<file path="src/rtl/rotate_tile_sched.sv">
// Job sequencer for the image-rotate engine: validates a job, then walks 8x8 tiles in raster order,
// issuing one READ phase and one WRITE phase of DMA beats per tile.
module rotate_tile_sched #(
    parameter int unsigned BEATS_PER_PHASE = 64,
    parameter int unsigned MAX_HEIGHT      = 32767,
    parameter int unsigned MAX_WIDTH       = 16383
) (
    input  logic        I_HCLK,
    input  logic        I_HRESET_N,
    input  logic        I_START,
    input  logic        I_ABORT,
    input  logic [14:0] I_HEIGHT,
    input  logic [13:0] I_WIDTH,
    input  logic        I_DIRECTION,
    input  logic [2:0]  I_DEGREES,
    input  logic        I_DMA_READY,
    input  logic        I_DMA_ERROR,
    output logic        O_DMA_REQ,
    output logic        O_WRITE,
    output logic [5:0]  O_BEAT,
    output logic [10:0] O_TILE_X,
    output logic [11:0] O_TILE_Y,
    output logic        O_DIR_L,
    output logic [1:0]  O_DEG_L,
    output logic        O_BUSY,
    output logic        O_DONE,
    output logic        O_ERR,
    output logic [1:0]  O_ERR_CODE,
    output logic [2:0]  O_DBG_STATE
);

    // DMA handshake: O_DMA_REQ is the valid. A beat transfers on a cycle with O_DMA_REQ && I_DMA_READY
    // && !I_DMA_ERROR; until then REQ, O_WRITE, O_BEAT and the tile position are held stable.
    typedef enum logic [2:0] {
        S_IDLE  = 3'd0,
        S_CHECK = 3'd1,
        S_READ  = 3'd2,
        S_WRITE = 3'd3,
        S_NEXT  = 3'd4,
        S_DONE  = 3'd5,
        S_ERR   = 3'd6
    } state_t;

    localparam logic [5:0]  LAST_BEAT = 6'(BEATS_PER_PHASE - 1);
    localparam logic [14:0] MAX_H     = 15'(MAX_HEIGHT);
    localparam logic [13:0] MAX_W     = 14'(MAX_WIDTH);

    state_t      state_q, state_d;
    logic [14:0] h_q, h_d;
    logic [13:0] w_q, w_d;
    logic [2:0]  deg_q, deg_d;
    logic        dir_q, dir_d;
    logic [11:0] tx_q, tx_d;
    logic [12:0] ty_q, ty_d;
    logic [5:0]  beat_q, beat_d;
    logic [10:0] x_q, x_d;
    logic [11:0] y_q, y_d;
    logic [1:0]  code_q, code_d;
    logic        req_q, req_d;
    logic        wr_q, wr_d;
    logic        busy_q, busy_d;
    logic        done_q, done_d;
    logic        err_q, err_d;
    logic        last_x, last_y, bad_dim;

    always_comb begin
        state_d = state_q;
        h_d     = h_q;
        w_d     = w_q;
        deg_d   = deg_q;
        dir_d   = dir_q;
        tx_d    = tx_q;
        ty_d    = ty_q;
        beat_d  = beat_q;
        x_d     = x_q;
        y_d     = y_q;
        code_d  = code_q;
        last_x  = ({1'b0, x_q} == (tx_q - 12'd1));
        last_y  = ({1'b0, y_q} == (ty_q - 13'd1));
        bad_dim = (h_q == 15'd0) || (w_q == 14'd0) || (h_q > MAX_H) || (w_q > MAX_W);

        case (state_q)
            S_IDLE: begin
                if (I_START && !I_ABORT) begin
                    h_d     = I_HEIGHT;
                    w_d     = I_WIDTH;
                    deg_d   = I_DEGREES;
                    dir_d   = I_DIRECTION;
                    code_d  = 2'b00;
                    x_d     = '0;
                    y_d     = '0;
                    beat_d  = '0;
                    state_d = S_CHECK;
                end
            end
            S_CHECK: begin
                // Widened by one bit so W/H near the maximum cannot wrap before the shift.
                tx_d = 12'(({1'b0, w_q} + 15'd7) >> 3);
                ty_d = 13'(({1'b0, h_q} + 16'd7) >> 3);
                if (bad_dim) begin
                    code_d  = 2'b01;
                    state_d = S_ERR;
                end else if (deg_q > 3'd3) begin
                    code_d  = 2'b10;
                    state_d = S_ERR;
                end else begin
                    state_d = S_READ;
                end
            end
            S_READ, S_WRITE: begin
                if (I_DMA_ERROR) begin
                    code_d  = 2'b11;
                    state_d = S_ERR;
                end else if (I_DMA_READY) begin
                    if (beat_q == LAST_BEAT) begin
                        beat_d  = '0;
                        state_d = (state_q == S_READ) ? S_WRITE : S_NEXT;
                    end else begin
                        beat_d = beat_q + 6'd1;
                    end
                end
            end
            S_NEXT: begin
                if (last_x && last_y) begin
                    state_d = S_DONE;
                end else begin
                    if (last_x) begin
                        x_d = '0;
                        y_d = y_q + 12'd1;
                    end else begin
                        x_d = x_q + 11'd1;
                    end
                    state_d = S_READ;
                end
            end
            S_DONE:  state_d = S_IDLE;
            S_ERR:   state_d = S_IDLE;
            default: state_d = S_IDLE;
        endcase

        // Abort wins over everything, including a DMA error in the same cycle.
        if (state_q != S_IDLE && I_ABORT) begin
            state_d = S_IDLE;
            code_d  = 2'b00;
        end

        req_d  = (state_d == S_READ) || (state_d == S_WRITE);
        wr_d   = (state_d == S_WRITE);
        busy_d = (state_d != S_IDLE);
        done_d = (state_d == S_DONE);
        err_d  = (state_d == S_ERR);
    end

    always_ff @(posedge I_HCLK or negedge I_HRESET_N) begin
        if (!I_HRESET_N) begin
            state_q <= S_IDLE;
            h_q     <= '0;
            w_q     <= '0;
            deg_q   <= '0;
            dir_q   <= 1'b0;
            tx_q    <= '0;
            ty_q    <= '0;
            beat_q  <= '0;
            x_q     <= '0;
            y_q     <= '0;
            code_q  <= '0;
            req_q   <= 1'b0;
            wr_q    <= 1'b0;
            busy_q  <= 1'b0;
            done_q  <= 1'b0;
            err_q   <= 1'b0;
        end else begin
            state_q <= state_d;
            h_q     <= h_d;
            w_q     <= w_d;
            deg_q   <= deg_d;
            dir_q   <= dir_d;
            tx_q    <= tx_d;
            ty_q    <= ty_d;
            beat_q  <= beat_d;
            x_q     <= x_d;
            y_q     <= y_d;
            code_q  <= code_d;
            req_q   <= req_d;
            wr_q    <= wr_d;
            busy_q  <= busy_d;
            done_q  <= done_d;
            err_q   <= err_d;
        end
    end

    assign O_DMA_REQ   = req_q;
    assign O_WRITE     = wr_q;
    assign O_BEAT      = beat_q;
    assign O_TILE_X    = x_q;
    assign O_TILE_Y    = y_q;
    assign O_DIR_L     = dir_q;
    assign O_DEG_L     = deg_q[1:0];
    assign O_BUSY      = busy_q;
    assign O_DONE      = done_q;
    assign O_ERR       = err_q;
    assign O_ERR_CODE  = code_q;
    assign O_DBG_STATE = state_q;

endmodule
</file>
<file path="config.mk">
export PLATFORM = ihp-sg13g2
export DESIGN_NAME = rotate_tile_sched
export DESIGN_NICKNAME = d
export VERILOG_FILES = /design/src/rtl/rotate_tile_sched.sv
export SDC_FILE = /design/constraint.sdc
export NUM_CORES = 1
export LEC_CHECK = 0
export BUFFER_PORTS_ARGS = -buffer_cell sg13g2_buf_1
export CORE_UTILIZATION = 50
export DETAILED_ROUTE_END_ITERATION = 10
export PLACE_DENSITY = 0.72
export SYNTH_ARGS = -nofsm -noshare
export SYNTH_HDL_FRONTEND = slang
export SYNTH_SLANG_ARGS = --single-unit
</file>
<file path="constraint.sdc">
create_clock -name I_HCLK -period 2.3 [get_ports I_HCLK]
set_input_delay 0.46 -clock I_HCLK [delete_from_list [all_inputs] [get_ports I_HCLK]]
set_output_delay 0.46 -clock I_HCLK [all_outputs]
set_load 0.02 [all_outputs]
</file>
-- Word-level counts from Yosys, hierarchy flattened
Index checks and enable logic that the tools add are counted.
- add/subtract/negate cells: 7
- $lt $le $gt $ge: 1
- eq/ne operators: 19
- muxes and demuxes: 29
- reductions and logical operators: 20
- operator list (kind ; number):
    $mux 12 ; 3
    $mux 11 ; 3
    $mux 3 ; 9
    $mux 6 ; 4
    $pmux 12 s2 ; 1
    $pmux 11 s2 ; 1
    $add 15x3->16 const B ; 1
    $add 14x3->15 const B ; 1
    $logic_not 15->1 ; 1
    $logic_not 14->1 ; 1
    $eq 12x13->1 ; 1
    $sub 13x1->13 const B ; 1
    $add 12x1->12 const B ; 1
    $eq 11x12->1 ; 1
    $eq 3x2->1 const B ; 4
    $pmux 3 s4 ; 1
    $pmux 6 s2 ; 1
    $reduce_and 4->1 ; 3
    $sub 12x1->12 const B ; 1
    $add 11x1->11 const B ; 1
    $mux 2 ; 5
    $ne 2x2->1 const B ; 5
    $eq 3x3->1 const B ; 3
    $add 6x1->6 const B ; 1
    other kinds (16) ; 22
- register bits after elaboration: 97
- logic and storage cells: 92

-- Depth between registers and ports, before layout
Gate-level depths: netlist of run 1.
- word-level depth: 9
- gate-level depth with buffers: 12
- gate-level depth less buffers: 7

-- Least setup slack after synthesis of run 1
OpenSTA, ideal clock, no wires.
- path kind: register -> register
- start: register x_q[8] (netlist: O_TILE_X[8])
- end: register x_q[0] (netlist: O_TILE_X[0])
- arrival: 1531 ps
- data required time: 2171 ps
- setup slack: 640 ps
- cell stages (with the launch flop): 11
- buffers on the path: 3
- period minus slack after synthesis: 1660 ps
- cell sequence: dfrbpq_1 -> xor2_1 -> mux2_1 -> mux2_1 -> a221oi_1 -> buf_4 -> or3_2 -> buf_2 -> buf_1 -> nand3b_1 -> o21ai_1
- word-level cells in the longest chain between the ends: 4
- elaborated cells on any way between the ends: 7
- those cells by class: eq/ne: 2; mux: 3; reduce/logical: 2
- RTL lines (element ; RTL line ; RTL):
    from (decl) ; 56 ; logic [10:0] x_q, x_d;
    from (signal assigned) ; 164 ; x_q <= '0;
    from (signal assigned) ; 181 ; x_q <= x_d;
    $eq 11x12->1 * ; 78 ; last_x = ({1'b0, x_q} == (tx_q - 12'd1));
    $mux 11 or $logic_and 1x1->1 (tied branches) ; 127, 124 ;
    $mux 11 or $ne 2x2->1 (tied branches) ; -- ;
    $pmux 11 s2 or $reduce_and 3->1 (tied branches) ; -- ;
Every way passes the cells marked *; elsewhere a longest branch is shown, timed or not. The select of a mux whose other input is x is not followed.
A chain may end at the register's enable or synchronous reset.

-- Worst setup path after layout of run 1
- start: register x_q[8] (netlist: O_TILE_X[8])
- end: register x_q[4] (netlist: O_TILE_X[4])
The elaborated chain is that of the path after synthesis.

==> qor.txt, run 1 <==
Vias = 5,081
Post-Synthesis Cells = 653
Fin. Hold Viols = 0
CP Class = reg -> reg
CTS Hold Bufs = 0
status = complete, but fails checks
CTS Root Buffer Type = buf_8
Final min period = 2110 ps
number of setup buffers added after CTS = 0
final setup violation count = 0
pins over their fanout limit = 1
final net count = 793
Max-Cap Viols = 0
pin count of the biggest net entering global routing = 17
die area = 32,500 µm²
die width = 180 µm
Fmax achieved = 0.474 GHz
Clock transition at path regs = 30 ps
htree depth = 4
Leak = 623 nW
count of cell types in the netlist = 34
final WL = 19.9 mm
YS warnings = 1
Startpoint Class = flip-flop
slowest stage delay, CP = 430 ps
starting density of the core = 0.508
reg2reg path depth = 8
DR WL/cell = 26.0 µm
row cnt = 38
Final Power = 6.60 mW
All-Layer GR Usage = 0.0832
CTS Buf Count = 17
vias per inst = 6.62
failing checks = max-fanout violations
ANT cells = 0
termination of the worst setup path = O_TILE_X[4]
HP Class = reg -> reg
setup tns final = 0 ps
worst path cell trace = xor2_1, mux2_1, mux2_1, a221oi_1, or3_2, buf_1, nand3_1, o21ai_1
# fillers = 1,111
vias in the first global route = 5,005
DRT Pass-1 Iters = 5
CTS tree = built
gr ovfl total = 0
hold depth = 2
Yosys top cell by area = dfrbpq_1
Post-CTS Resized = 0
critical path data required time = 2460 ps
Area Growth Syn to Fin = 12.4%
Design Area, Final = 11,800 µm²
top post-synthesis cells by area = dfrbpq_1 (45%), mux2_1 (6.5%), xnor2_1 (4.5%)
tap cells = 0
Final Cycle Share = 0.916
Die Ht = 180 µm
Avg Inst Size Synth = 16.1 µm²
wire length on Metal2 = 10.1 mm
Slew Limit Fails = 0
CP startpoint = O_TILE_X[8]
synthesized flop and latch total = 97
peak supply drop = 0.00528 V
Routability Congestion = 0.523
critical path capture point type = flip-flop
DR DRC count = 0
Crit Reg-Reg Endpoint = O_TILE_X[4]
Slew headroom = 0.788
Mapped Nets = 692
initial antenna violation count = 0
PD cells = 557 nW/µm²
Antenna Nets Post-Route = 0
reg2reg setup slack = 190 ps
Metal4 wire len = 979 µm
Final Skew = 6.84 ps
RSZ-0062 raised after global routing = false
CP most frequent cell = mux2_1
# IOs = 81
Crit Reg-Reg Startpoint = O_TILE_X[8]
TritonCTS Sinks = 97
sequential area share after synthesis = 0.451
clk buf depth = 2
Clock Latency Late Sink = 300 ps
wire length on Metal3 = 8.79 mm
I/O Buffers = 80
Cell Area, Placed = 11,000 µm²
Cell Area, Synth = 10,500 µm²
share of cells above drive strength 1 = 0.0378
DRT iter0 DRCs = 316
Worst Path Max Fanout = 8
first-pass GRT wire length = 31.8 mm
Synth top area share = 0.451
Arrival @ worst endpoint = 2270 ps
Critical-path top delay cell = a221oi_1
core area = 20,800 µm²
dpl hpwl = 15.8 mm
worst slew pin tran = 531 ps
layout make-up:
| class | count | area, µm² | share of cell area |
|---|---|---|---|
| repair buffers | 133 | 973 | 0.0821 |
| clock inverters | 15 | 81.6 | 0.00689 |
| multi-input cells | 475 | 5120 | 0.433 |
| flip-flops and latches | 97 | 4750 | 0.401 |
| clock buffers | 17 | 749 | 0.0633 |
| inverters | 30 | 163 | 0.0138 |
worst max-delay path, delay by kind of cell, from the launching register on:
kind,cells,cell delay [ps]
AOI/OAI and AO/OA,2,490
muxes,2,340
buffers and inverters,1,190
and+or+nand+nor,2,460
xor gates and xnor gates,1,230
DFF,1,260
layout by cell type, fill, tap and decap left out, types with 18 or more instances in the layout:
cell type	Yosys	routed
xor2_1	18	18
xnor2_1	33	33
nand2_1	54	54
nor2_1	46	46
inv_1	30	45
a21oi_1	39	39
nor4_1	29	29
buf_1	33	129
nand4_1	24	24
nand3_1	34	34
mux2_1	38	38
dfrbpq_1	97	97
o21ai_1	45	45
registers in the layout, summed over array words and instances (netlist names), 2 cells and up:
name / flops
O_BEAT: 6
O_TILE_X: 11
deg_q: 3
O_ERR_CODE: 2
ty_q: 13
O_TILE_Y: 12
h_q: 15
O_DBG_STATE: 3
w_q: 14
tx_q: 12
routing by layer:
metal	share of wire	vias to the layer above	GRT usage
Metal2	0.51	2305	0.213
Metal4	0.049	5	0.000549
Metal1	-	2579	-
Metal5	0.0032	-	0
Metal3	0.44	192	0.129
Yosys cell counts:
| master | count |
|---|---|
| or4_2 | 1 |
| nor4_2 | 1 |
| dfrbpq_1 | 97 |
| xnor2_1 | 33 |
| nor3_2 | 2 |
| nand3b_1 | 16 |
| and3_1 | 1 |
| a21oi_2 | 2 |
| nor3_1 | 10 |
| nand4_1 | 24 |
| or4_1 | 6 |
| nor2b_1 | 11 |
| mux2_1 | 38 |
| buf_8 | 4 |
| buf_4 | 7 |
| inv_1 | 30 |
| a22oi_1 | 3 |
| a21o_1 | 7 |
| xor2_1 | 18 |
| o21ai_1 | 45 |
| nor2_1 | 46 |
| buf_1 | 33 |
| nor4_1 | 29 |
| nand3_1 | 34 |
| or3_2 | 2 |
| a21oi_1 | 39 |
| nand2b_1 | 13 |
| or3_1 | 7 |
| nand2_1 | 54 |
| and4_1 | 3 |
| or2_1 | 4 |
| buf_2 | 7 |
| a221oi_1 | 10 |
| and2_1 | 16 |
cells by family (layout without fill, tap and decap cells):
kind of cell | Yosys count | after routing | share of synthesized area
DFF | 97 | 97 | 0.451
muxes | 38 | 38 | 0.0654
buffers and inverters | 81 | 195 | 0.0628
xor gates and xnor gates | 51 | 51 | 0.0702
and+or+nand+nor | 280 | 280 | 0.250
AOI/OAI and AO/OA | 106 | 106 | 0.100
report_power, final:
group | internal (mW) | switching (mW)
sequential | 3.05 | 0.373
clock | 1.06 | 0.514
combinational | 0.742 | 0.855
worst min path at each step:
stage | startpoint | endpoint | slack [ps]
after floorplan | tx_q[11] | tx_q[11] | 280
after global placement | O_ERR_CODE[0] | O_ERR_CODE[0] | 290
after detailed placement | O_ERR_CODE[0] | O_ERR_CODE[0] | 290
after CTS | O_ERR_CODE[0] | O_ERR_CODE[0] | 300
after global routing | I_HEIGHT[4] | h_q[4] | 310
final | O_ERR_CODE[0] | O_ERR_CODE[0] | 300
stage by stage:
| step | worst slack [ps] | cells | utilization | hold WS, ps |
|---|---|---|---|---|
| floorplan | 640 | 653 | - | 280 |
| CTS | 249 | 767 | 0.571 | 300 |
| global route | 35.2 | 767 | 0.571 | 305 |
| global placement | 435 | 735 | 0.531 | 293 |
| detailed placement | 265 | 735 | 0.531 | 291 |
| finish | 192 | 767 | 0.571 | 298 |
(Power assumes the default switching activity.)
==> run 2: changes to the inputs <==
--- a/config.mk
+++ b/config.mk
@@ -6,9 +6,8 @@
 export NUM_CORES = 1
 export LEC_CHECK = 0
 export BUFFER_PORTS_ARGS = -buffer_cell sg13g2_buf_1
-export CORE_UTILIZATION = 50
+export CORE_UTILIZATION = 40
 export DETAILED_ROUTE_END_ITERATION = 10
-export PLACE_DENSITY = 0.72
 export SYNTH_ARGS = -nofsm -noshare
 export SYNTH_HDL_FRONTEND = slang
 export SYNTH_SLANG_ARGS = --single-unit
==> run 2 against run 1 <==
The run still ends with max-fanout violations unresolved; clock power hardly changed; cell count grew 0.26%; maximum frequency is 9.0% higher; first-iteration DRC count fell by 27%; via count shrank 2.5%; critical endpoint is now O_TILE_X[3].
==> qor.txt, run 2 (same netlist as run 1, synthesis figures left out) <==
Die Ht = 197 µm (+9.5%)
most frequent cells in the layout = buf_1 (132), dfrbpq_1 (97), nand2_1 (54)
Top reg by flops = h_q
wire length on Metal3 = 9.01 mm (+2.4%)
gr ovfl total = 0 (unchanged)
Pint = 4.86 mW (about the same)
clock power share = 0.241 (+0.002)
number of setup buffers added after CTS = 0 (unchanged)
starting density of the core = 0.410 (-0.0974)
wire length on Metal2 = 10.5 mm (+4.3%)
All-Layer GR Usage = 0.0713 (-0.0119)
ANT cells = 0 (unchanged)
Area Growth Syn to Fin = 12.6%
DRT iter0 DRCs = 232 (-27%)
I/O Buffers = 80 (unchanged)
failing checks = max-fanout violations
CP startpoint = O_TILE_X[8]
final setup violation count = 0 (unchanged)
Final min period = 1930 ps (-173 ps)
termination of the worst setup path = O_TILE_X[3]
Slew Limit Fails = 0 (unchanged)
die width = 197 µm (+9.5%)
CTS tree = built
# IOs = 81 (unchanged)
Final Skew = 5.67 ps (-1.17 ps)
Crit Reg-Reg Endpoint = O_TILE_X[3]
Leak = 921 nW (+48%)
clk buf depth = 2 (unchanged)
CTS Buf Count = 17 (unchanged)
CP Class = reg -> reg
Startpoint Class = flip-flop
final net count = 795 (+0.25%)
Fin. Hold Viols = 0 (unchanged)
CTS Root Buffer Type = buf_8
Crit Reg-Reg Startpoint = O_TILE_X[8]
CTS Hold Bufs = 0 (unchanged)
first-pass GRT wire length = 32.7 mm (+2.9%)
DR DRC count = 0 (unchanged)
row cnt = 42 (+11%)
share of cells above drive strength 1 = 0.0364 (-0.00140)
Vias = 4,952 (-2.5%)
tap cells = 0 (unchanged)
Largest regs = h_q (15), w_q (14), ty_q (13)
Routability Congestion = 0.521 (-0.38%)
max FFs per register = 15 (unchanged)
dpl ws = 383 ps (+118 ps)
dpl hpwl = 16.0 mm (+1.6%)
setup tns final = 0 ps (unchanged)
Worst Path Max Fanout = 8 (unchanged)
peak supply drop = 0.00753 V (+43%)
Final Core Density = 0.462 (-0.109)
PD cells = 558 nW/µm² (+0.21%)
htree depth = 4 (unchanged)
Post-CTS Resized = 0 (unchanged)
worst slew pin tran = 493 ps (-38.6 ps)
TritonCTS Sinks = 97 (unchanged)
Slew headroom = 0.804 (+0.0154)
critical path capture point type = flip-flop
pin count of the biggest net entering global routing = 17 (unchanged)
vias in the first global route = 5,122 (+2.3%)
core area = 25,700 µm² (+24%)
HP Class = reg -> reg
reg2reg path depth = 8 (unchanged)
status = complete, but fails checks
pins over their fanout limit = 1 (unchanged)
final WL = 20.2 mm (+1.4%)
Clock transition at path regs = 30 ps (about the same)
most common cell after layout, fill and taps aside = buf_1
die area = 38,900 µm² (+20%)
vias per inst = 6.44 (-2.8%)
critical path data required time = 2460 ps (about the same)
Metal4 wire len = 649 µm (-34%)
RSZ-0062 raised after global routing = false
Switching Share = 0.266 (+0.00192)
initial antenna violation count = 0 (unchanged)
Switch Pwr = 1.76 mW (+1.1%)
Antenna Nets Post-Route = 0 (unchanged)
Final Cycle Share = 0.841 (-0.0753)
DR WL/cell = 26.3 µm (+1.1%)
Arrival @ worst endpoint = 2100 ps (-170 ps)
DRT Pass-1 Iters = 4 (-1)
Comb pwr share = 0.242 (about the same)
final worst-path setup slack = 366 ps (+173 ps)
Clock Latency Late Sink = 300 ps (about the same)
reg2reg setup slack = 370 ps (+170 ps)
sequential share of power = 0.517 (-0.002)
hold_ws = 297 ps (-0.942 ps)
Fmax achieved = 0.517 GHz (+9.0%)
Max-Cap Viols = 0 (unchanged)
==> run 2: power by group through the flow <==
stage | logic [mW] | registers (mW) | clock network, mW
6_report | 1.60 | 3.42 | 1.59
4_1_cts | 1.60 | 3.43 | 1.62
3_5_place_dp | 1.59 | 3.45 | 0
3_3_place_gp | 1.55 | 3.42 | 0
2_1_floorplan | 1.37 | 3.33 | 0
5_1_grt | 1.79 | 3.49 | 1.69
==> run 2: metal layers <==
layer / vias to the layer above / global-route usage / share of wire
Metal5: - / 0 / 0.00089
Metal4: 2 / 0.00353 / 0.032
Metal3: 129 / 0.112 / 0.45
Metal2: 2226 / 0.176 / 0.52
Metal1: 2595 / - / -
==> run 2: final cells by class <==
type	instances	area, µm²
Fill cell	1534	13800
Multi-Input combinational cell	475	5120
Sequential cell	97	4750
Timing Repair Buffer	135	991
Clock buffer	17	749
Inverter	30	163
Clock inverter	15	81.6
==> run 2: worst min-delay path by stage <==
| stage | start | to | slack [ps] | depth (start not counted) |
|---|---|---|---|---|
| global placement | O_ERR_CODE[0] | O_ERR_CODE[0] | 290 | 2 |
| floorplan | tx_q[11] | tx_q[11] | 280 | 2 |
| global route | I_HEIGHT[5] | h_q[5] | 290 | 3 |
| CTS | I_HEIGHT[5] | h_q[5] | 290 | 3 |
| finish | O_ERR_CODE[0] | O_ERR_CODE[0] | 300 | 2 |
| detailed placement | O_ERR_CODE[0] | O_ERR_CODE[0] | 290 | 2 |
==> run 2: critical path: stages (launching register included) <==
cell and delay [ps]:
dfrbpq_1 250, xor2_1 220, mux2_1 220, mux2_1 120
a221oi_1 320, or3_2 280, buf_1 190, nand3_1 130
o21ai_1 50
==> run 2: metrics by stage <==
stage          total power, mW  instance area, µm²  cells
2_1_floorplan             4.70               10500    653
3_3_place_gp              4.97               11000    737
3_5_place_dp              5.04               11000    737
4_1_cts                   6.66               11900    769
5_1_grt                   6.97               11900    769
6_report                  6.62               11900    769
